==> src/rtl/rr_output_sched.sv <==
// Credit-based round-robin scheduler for one router output port: pops one of
// four input-buffer heads per cycle and registers it onto the output link.
module rr_output_sched #(
  parameter int unsigned CREDITS  = 4,
  parameter type         packet_t = logic [31:0],
  localparam int unsigned CW      = $clog2(CREDITS + 1)
) (
  input  logic          clk,
  input  logic          rst_n,
  input  logic          en,
  input  logic [3:0]    buf_empty,
  input  packet_t       buf_data [4],
  output logic [3:0]    buf_rd_en,
  input  logic          credit_ret,
  output packet_t       out_pkt,
  output logic          out_valid,
  output logic [CW-1:0] credit_cnt,
  output logic [1:0]    last_grant,
  output logic          cred_err
);

  localparam logic [CW-1:0] CRED_MAX = CW'(CREDITS);

  logic       found;
  logic [1:0] winner;
  logic [1:0] idx;
  logic       go;

  // Search starts one past the previous winner; k=4 wraps back to last_grant itself.
  always_comb begin
    found  = 1'b0;
    winner = last_grant;
    idx    = last_grant;
    for (int unsigned k = 1; k <= 4; k++) begin
      idx = last_grant + k[1:0];
      if (!found && !buf_empty[idx]) begin
        found  = 1'b1;
        winner = idx;
      end
    end
  end

  // rst_n gating keeps the pop strobes quiet while the block is held in reset.
  assign go = rst_n && en && (credit_cnt != '0) && found;

  always_comb begin
    buf_rd_en = '0;
    if (go) buf_rd_en[winner] = 1'b1;
  end

  always_ff @(posedge clk or negedge rst_n) begin
    if (!rst_n) begin
      out_pkt    <= '0;
      out_valid  <= 1'b0;
      last_grant <= 2'd3;
    end else if (go) begin
      out_pkt    <= buf_data[winner];
      out_valid  <= 1'b1;
      last_grant <= winner;
    end else begin
      out_valid  <= 1'b0;
    end
  end

  always_ff @(posedge clk or negedge rst_n) begin
    if (!rst_n) begin
      credit_cnt <= CRED_MAX;
      cred_err   <= 1'b0;
    end else if (go && !credit_ret) begin
      credit_cnt <= credit_cnt - CW'(1);
    end else if (!go && credit_ret) begin
      if (credit_cnt == CRED_MAX) cred_err <= 1'b1;
      else                        credit_cnt <= credit_cnt + CW'(1);
    end
  end

endmodule

==> config.mk <==
export PLATFORM = asap7
export DESIGN_NAME = rr_output_sched
export DESIGN_NICKNAME = d
export VERILOG_FILES = /design/src/rtl/rr_output_sched.sv
export SDC_FILE = /design/constraint.sdc
export NUM_CORES = 1
export LEC_CHECK = 0
export ABC_AREA = 1
export BUFFER_PORTS_ARGS = -buffer_cell BUFx2_ASAP7_75t_R
export CORE_MARGIN = 1.5
export CORE_UTILIZATION = 55
export CORNER = BC
export DETAILED_ROUTE_END_ITERATION = 8
export GPL_TIMING_DRIVEN = 0
export PLACE_DENSITY = 0.87
export SYNTH_ARGS = -nofsm -noshare
export SYNTH_HDL_FRONTEND = slang
export SYNTH_SLANG_ARGS = --single-unit
export TNS_END_PERCENT = 30
==> constraint.sdc <==
# times in ps, capacitances in fF
create_clock -name clk -period 700 [get_ports clk]
set_clock_uncertainty 5 [all_clocks]
set_input_delay 35 -clock clk [delete_from_list [all_inputs] [get_ports clk]]
set_output_delay 35 -clock clk [all_outputs]
set_load 5 [all_outputs]
# Yosys cells after proc, flatten, opt, wreduce, memory -nomap -nowiden

Cells that the tools add are included.

Flip-flop bits (word level): 39
Bits of input ports: 136
Output and inout bits: 43
Word-level logic and storage cells: 67

$add $sub $neg: 5
Magnitude comparators: 7
Equal/unequal tests: 2
Mux-type cells: 26
Bitwise logic cells: 2
Reduce and logical (&&, ||, !) cells: 20

Operators by type and width:

| operator              | number |
|---|---|
| $bmux W32 S2          | 1 |
| $mux W32              | 2 |
| $lt A2 B3 Y1 const B  | 5 |
| $mux W1               | 10 |
| $logic_and A1 B1 Y1   | 9 |
| $mux W3               | 3 |
| $bmux W1 S2           | 4 |
| $mux W2               | 4 |
| $logic_not A1 Y1      | 7 |
| $add A2 B2 Y2 const B | 2 |
| $mux W4               | 1 |
| $add A3 B1 Y3 const B | 1 |
| $eq A3 B3 Y1 const B  | 1 |
| $ge A3 B3 Y1 const B  | 1 |
| $not A2 Y3            | 1 |
| $reduce_and A3 Y1     | 1 |
| $reduce_bool A3 Y1    | 1 |
| $sub A3 B1 Y3 const B | 1 |
| $add A2 B1 Y2 const B | 1 |
| $demux W1 S2          | 1 |
| $ge A2 B1 Y1 const B  | 1 |
| $ne A2 B2 Y1 const B  | 1 |
| $reduce_and A2 Y1     | 1 |
| $reduce_bool A2 Y1    | 1 |
| $not A1 Y1            | 1 |

# Longest topological paths before layout

Gate-level depths: netlist of run 1.

Depth in word-level cells: 17
Depth in mapped cells: 14
Gate-level depth less buffers: 13

# Worst setup path after synthesis of run 1

OpenSTA, ideal clock, no wires.

Path kind: register to output
Start: register last_grant[0]
End: output port buf_rd_en[0]
Arrival time: 259.7 ps
Required time: 660.0 ps
Path slack: 400.3 ps
Stages on the path, launching flop included: 13
Buffers on the path: 2
Cells stage by stage: DFFASRHQNx1 -> INVx3 -> NOR2x1 -> NOR2x1 -> NAND2x1 -> NAND2x2 -> OAI21x1 -> NAND2x1 -> NAND2x1 -> BUFx3 -> BUFx3 -> NAND2x1 -> NOR2x1

Word-level cells in the longest chain between the ends: 17
Elaborated cells between the ends (all ways): 34
Those cells by class: 3 x add/sub; 2 x order compare; 19 x mux; 10 x reduce/logical

Ends and longest elaborated chain:

| item                                                               | RTL line | text |
|---|---|---|
| start, declared                                                    | 18       | `output logic [1:0] last_grant,` |
| start signal, assigned                                             | 59       | `last_grant <= winner;` |
| $add A2 B2 Y2                                                      | 35       | `idx = last_grant + k[1:0];` |
| $bmux W1 S2                                                        | 36       | `if (!found && !buf_empty[idx]) begin` |
| $mux W1 (implied by the code)                                      | 36       |  |
| $logic_not A1 Y1                                                   | 36       |  |
| $logic_and A1 B1 Y1                                                | 36       |  |
| $mux W1                                                            | 36       |  |
| $logic_not A1 Y1                                                   | 36       |  |
| $logic_and A1 B1 Y1                                                | 36       |  |
| $mux W1                                                            | 36       |  |
| $logic_not A1 Y1                                                   | 36       |  |
| $logic_and A1 B1 Y1                                                | 36       |  |
| $mux W2                                                            | 36       |  |
| $lt A2 B3 Y1 (implied by the code) or $ge A2 B1 Y1 (tied branches) | 48       | `if (go) buf_rd_en[winner] = 1'b1;` |
| $logic_and A1 B1 Y1 (implied by the code)                          | 48       |  |
| $mux W1 (implied by the code)                                      | 48       |  |
| $demux W1 S2                                                       | 48       |  |
| $mux W4 *                                                          | 48       |  |
| end, declared                                                      | 13       | `output logic [3:0] buf_rd_en,` |

Mark *: on every way between the ends. The rest lies on a longest branch, timed or not. The select of a mux whose other input is x is not followed.

# Worst setup path in the final report of run 1

Start: register last_grant[0]
End: output port buf_rd_en[2]

Same word-level chain as after synthesis.

==> metrics.txt, run 1 <==
status completed; # hold bufs at CTS 0; initial DRC count 73; total grt overflow 0; area growth from synthesis to layout 29.4%; WP data required 660 ps; # fillers 616; Max Cap Viol 0; Die H 13.4 um; R2R depth 13; DR vias 5056; largest area contributor in the netlist NAND2x1; setup TNS 0 ps; sequential share of the synthesized area 0.249; CTS clk-pin slew, worst paths 31 ps; Finished Layout Cells 820; CTS tree built; via/cell ratio 6.17; M4 Resource Use GR 0.0479; Core ar. 106 um^2; Period minus WS final 376 ps; FF-to-FF End out_pkt[26]; CP Launch Point last_grant[0]; antenna viol nets, final 0; Finished Cell Area 76.9 um^2; drt pass-1 iters 4; nets@finish 879; post-detail-place hpwl 1.31 mm; setup slack after layout 324 ps; Setup crit end buf_rd_en[2]; Synth Instances 520; count of final max-slew check failures 0; synthesis-stage register bit count 39; initial core utilization 0.559; period utilization 0.537; CTS Buf Count 5; Clock Latency Late Sink 40 ps; DP Area 76.3 um^2; Wirelength per Cell 1.88 um; Rel. slew slack 0.506; root cell of the clock tree BUFx2; post-synth cell types 24; Worst Hold Class input pin to async pin; Longest Clk Path Bufs 2; Mapped Area 59.4 um^2; global routing's busiest layer M3; CP arrival 336 ps; ranking of synthesized cells by area NAND2x1 (28%), DFFASRHQNx1 (25%), OAI21x1 (16%); R2R setup slack 398 ps; FF-to-FF Start last_grant[0]; Setup Buffers After CTS 0; Synth Warn # 1; I/O pin count 179; placed cells 812; die area 179 um^2; DRC 0; M3 GRT Util 0.208; Sink Count 39; overall global routing resource usage 0.104; pre-CTS setup slack 365 ps; Port-buffer cells 178; area of the multi-input gates 39.2 um^2; GP Congestion 0.548; Worst Path Max Fanout 10; Die X 13.4 um; num rows 38; RSZ-0062 raised after global routing false; first-pass GRT wire length 2.43 mm; fraction of layout cells with a size suffix above 1 0.317; final count of hold timing violations 0; # diodes 0; critical path launch point type flop; Storage cell area 14.8 um^2; largest net degree at the start of global routing 41; setup violators final 0; H-tree Lvls 2; CTS resizes 0; share of the synthesized area in the top cell type 0.278; routing usage on M2 0.206; Worst Tran Pin Value 158 ps; f_max 2.66 GHz; critical path class flop to primary output; number of global-route vias before repair 5049; Avg Cell Area, Syn 0.114 um^2; CP Capture Type primary output; final WL 1.54 mm
## layout make-up
class / instances / area share
buffer: 31 / 0.0334
sequential: 39 / 0.192
multi-input combinational: 386 / 0.510
clock buffer: 5 / 0.00474
inverter: 63 / 0.0366
timing repair buffer: 178 / 0.169
tap: 76 / 0.0288
tie: 39 / 0.0222
clock inverter: 3 / 0.00303
## worst max-delay path, stage by stage, from the launching register on
cell and delay [ps]:
DFFASRHQNx1 56, INVx3 21, NOR2x1 21, NOR2x1 17, NAND2x1 13, NAND2x2 15, OAI21x1 14, NAND2x1 16
NAND2x1 12, BUFx3 25, BUFx3 28, NAND2x1 19, NOR2x1 12, BUFx2 21
## how the worst min path moves through the flow
stage,startpoint,to,slack (ps),cells past startpoint
6_report,rst_n,out_pkt[16],4,1
5_1_grt,buf_data[94],out_pkt[30],11,5
4_1_cts,buf_data[31],out_pkt[31],11,5
3_5_place_dp,credit_cnt[1],credit_cnt[1],40,1
3_3_place_gp,credit_cnt[1],credit_cnt[1],40,1
2_1_floorplan,rst_n,credit_cnt[2],4,0
## metal layers
metal / part of all wire / up-vias / routed length [um]
M5: 0.073 / 0 / 112
M4: 0.13 / 100 / 193
M7: 0 / - / 0
M6: 0 / 0 / 0
M2: 0.33 / 2607 / 515
M3: 0.47 / 340 / 718
M1: - / 2009 / -
## state kept, by name, indices dropped and copies added, names as in the netlist
signal      flops
cred_err        1
out_valid       1
out_pkt        32
last_grant      2
credit_cnt      3
## synth_stat cells
cell and instances:
NAND2x1 189, NAND2x2 3, XNOR2x1 1, BUFx3 6, AO21x1 2, INVx3 1, DFFASRHQNx1 39, OAI21x1 84
TIEHIx1 1, XOR2x2 4, INVx1 60, AOI21x1 21, OA211x2 1, NOR2x2 2, BUFx2 22, NOR2x1 47
AND2x2 5, INVx2 2, AOI22x1 1, AOI211x1 1, AND3x1 3, BUFx6f 3, OA21x2 1, NAND3x1 21
## cell usage in the layout, fill, tap and decap left out, drive strengths merged
cell         n
AND3         3
AOI211       1
INV         66
OAI21       84
AOI22        1
XNOR2        1
TIEHI       39
AND2         5
OA211        1
DFFASRHQN   39
AO21         2
NAND2      192
XOR2         4
AOI21       21
BUF        214
OA21         1
NOR2        49
NAND3       21
## cell families after synthesis
kind of cell / Yosys count / share of synthesized area
AO/OA/AOI/OAI: 111 / 0.218
XOR/XNOR: 5 / 0.0137
buffers and inverters: 94 / 0.0905
flip-flops: 39 / 0.249
other: 1 / 0.000736
AND/OR/NAND/NOR: 270 / 0.428
## per-stage QoR
| stage | utilization | hold slack (ps) |
|---|---|---|
| finish | 0.723 | 3.80 |
| global route | 0.723 | 10.6 |
| CTS | 0.723 | 11.5 |
| detailed placement | 0.717 | 39.8 |
| global placement | 0.717 | 39.9 |
| floorplan | - | 4.21 |
Power of run 1 is not shown: default switching activity piles up to over one toggle a cycle in this logic, so the estimate is an artifact.
==> run 2: changes to the inputs <==
--- a/config.mk
+++ b/config.mk
@@ -8,11 +8,11 @@
 export ABC_AREA = 1
 export BUFFER_PORTS_ARGS = -buffer_cell BUFx2_ASAP7_75t_R
 export CORE_MARGIN = 1.5
-export CORE_UTILIZATION = 55
+export CORE_UTILIZATION = 52
 export CORNER = BC
 export DETAILED_ROUTE_END_ITERATION = 8
 export GPL_TIMING_DRIVEN = 0
-export PLACE_DENSITY = 0.87
+export PLACE_DENSITY = 0.83
 export SYNTH_ARGS = -nofsm -noshare
 export SYNTH_HDL_FRONTEND = slang
 export SYNTH_SLANG_ARGS = --single-unit
==> constraint.sdc (replaced) <==
# times in ps, capacitances in fF
create_clock -name clk -period 350 [get_ports clk]
set_clock_uncertainty 5 [all_clocks]
set_input_delay 17.5 -clock clk [delete_from_list [all_inputs] [get_ports clk]]
set_output_delay 17.5 -clock clk [all_outputs]
set_load 5 [all_outputs]
==> metrics.txt, run 2 (same netlist as run 1, synthesis figures left out) <==
Port-buffer cells 178 (unchanged); critical path class flop to primary output (unchanged); GP Congestion 0.554 (was 0.548); initial core utilization 0.531 (was 0.559); Worst Path Max Fanout 10 (unchanged); final WL 1.60 mm (was 1.54 mm); num rows 39 (was 38); post-detail-place hpwl 1.28 mm (was 1.31 mm); R2R setup slack 19 ps (was 398 ps); count of final max-slew check failures 0 (unchanged); root cell of the clock tree BUFx4 (was BUFx2); status completed (unchanged); total grt overflow 0 (unchanged); Die H 13.7 um (was 13.4 um); WL M3 764 um (was 718 um); antenna viol nets, final 0 (unchanged); first-pass GRT wire length 2.59 mm (was 2.43 mm); overall global routing resource usage 0.103 (was 0.104); nets@finish 965 (was 879); CTS tree built (unchanged); Rel. slew slack 0.556 (was 0.506); Reg with most FFs out_pkt (unchanged); area growth from synthesis to layout 40.7% (was 29.4%); wire length on M2 519 um (was 515 um); most common cell after layout, fill and taps aside BUFx2 (unchanged); fraction of layout cells with a size suffix above 1 0.387 (was 0.317); Die X 13.7 um (was 13.4 um); CTS clk-pin slew, worst paths 18 ps (was 31 ps); Longest Clk Path Bufs 2 (unchanged); WP data required 328 ps (was 660 ps); Crit-path slowest cell DFFASRHQNx1 (unchanged); wire length on M4 207 um (was 193 um); Core ar. 112 um^2 (was 106 um^2); CP peak stage delay 52 ps (was 56 ps); Regs by FF count out_pkt: 32 flops, credit_cnt: 3 flops, last_grant: 2 flops (unchanged); DRC 0 (unchanged); Sink Count 39 (unchanged); Clock Latency Late Sink 43 ps (was 40 ps); Wirelength per Cell 1.76 um (was 1.88 um); I/O pin count 179 (unchanged); DR vias 5440 (was 5056); die area 187 um^2 (was 179 um^2); CTS Buf Count 5 (unchanged); worst-path cell chain BUFx6f, NAND2x1, AOI21x1, INVx1, NAND2x1, NAND2x2, NOR2x1, AND2x2, AOI21x1, BUFx3, AND3x1, BUFx2 (was INVx3, NOR2x1, NOR2x1, NAND2x1, NAND2x2, OAI21x1, NAND2x1, NAND2x1, BUFx3, BUFx3, NAND2x1, NOR2x1, BUFx2); final count of hold timing violations 0 (unchanged); Max Cap Viol 0 (unchanged); period utilization 0.974; number of global-route vias before repair 5461 (was 5049); setup violators final 0 (unchanged); CP Capture Type primary output (unchanged); RSZ-0062 raised after global routing true (was false); CP arrival 318 ps (was 336 ps); fin util 0.746 (was 0.723); initial DRC count 76 (was 73); FF-to-FF End out_pkt[27] (was out_pkt[26]); critical path launch point type flop (unchanged); via/cell ratio 6.00 (was 6.17); R2R depth 15 (was 13); f_max 2.93 GHz; max reg flops 32 (unchanged); FF-to-FF Start last_grant[0] (unchanged); largest net degree at the start of global routing 41 (unchanged); H-tree Lvls 2 (unchanged); Period minus WS final 341 ps; # diodes 0 (unchanged); commonest cells after routing, fill and taps aside BUFx2 (284), NAND2x1 (189), OAI21x1 (84) (was BUFx2 (205), NAND2x1 (189), OAI21x1 (84)); drt pass-1 iters 2 (was 4); Worst Hold Class input pin to async pin (unchanged); Worst Tran Pin Value 142 ps (was 158 ps)
[run 2: changes by cell type in the layout (fill, tap and decap cells not counted)]
cell / change
BUFx2: +79
INVx4: -1
BUFx8: +1
INVx3: -2
BUFx12: +1
BUFx4f: +2
BUFx4: +5
[run 2: final cells by class]
class | count | area (um^2)
Tie cell | 39 | 1.71
Inverter | 63 | 2.81
Sequential cell | 39 | 14.8
Timing Repair Buffer | 265 | 19.3
Fill cell | 562 | 28.4
Clock buffer | 7 | 0.919
Buffer | 30 | 2.57
Multi-Input combinational cell | 386 | 39.2
Tap cell | 78 | 2.27
[run 2: worst max-delay path by stage]
stage	from	end	slack (ps)
2_1_floorplan	last_grant[0]	buf_rd_en[0]	68
3_5_place_dp	last_grant[0]	buf_rd_en[0]	39
3_3_place_gp	last_grant[0]	buf_rd_en[2]	40
5_1_grt	last_grant[0]	buf_rd_en[1]	-2
6_report	last_grant[0]	buf_rd_en[1]	9
4_1_cts	last_grant[0]	buf_rd_en[3]	1
[run 2: stage by stage]
step / std cells / setup TNS [ps] / area [um^2] / hold WS [ps] / setup slack [ps]
floorplan: 558 / 0 / 61.1 / -13.3 / 67.8
global placement: 814 / 0 / 76.3 / 39.2 / 39.9
detailed placement: 814 / 0 / 76.3 / 40.1 / 39.4
CTS: 906 / 0 / 83.5 / 5.46 / 1.01
global route: 907 / -2.55 / 83.6 / 1.57 / -1.62
finish: 907 / 0 / 83.6 / 1.08 / 9.22
[run 2: layer usage]
layer / vias to the layer above / GRT usage / share of wire
M4: 88 / 0.0486 / 0.13
M3: 405 / 0.208 / 0.48
M1: 2178 / - / -
M6: 0 / 0 / 0
M7: - / 0 / 0
M2: 2769 / 0.203 / 0.32
M5: 0 / 0.0434 / 0.068
[run 2: worst max-delay path: cells and delay by family (launching register included)]
kind / cells / cell delay (ps)
compound gates: 2 / 33
buf+inv: 4 / 79
flops: 1 / 52
simple gates: 6 / 105
[run 2: timing repair]
item / 4_1_cts / 5_1_grt
setup buffers: 0 / 1
hold buffers: 86 / 0
resized for setup: 1 / 3
pin swaps: 0 / 1
hold endpoints to repair: 52 / 0
cloned: 0 / 0
endpoints found under the setup margin: 3 / 4
Power of run 2 is left out for the same reason.
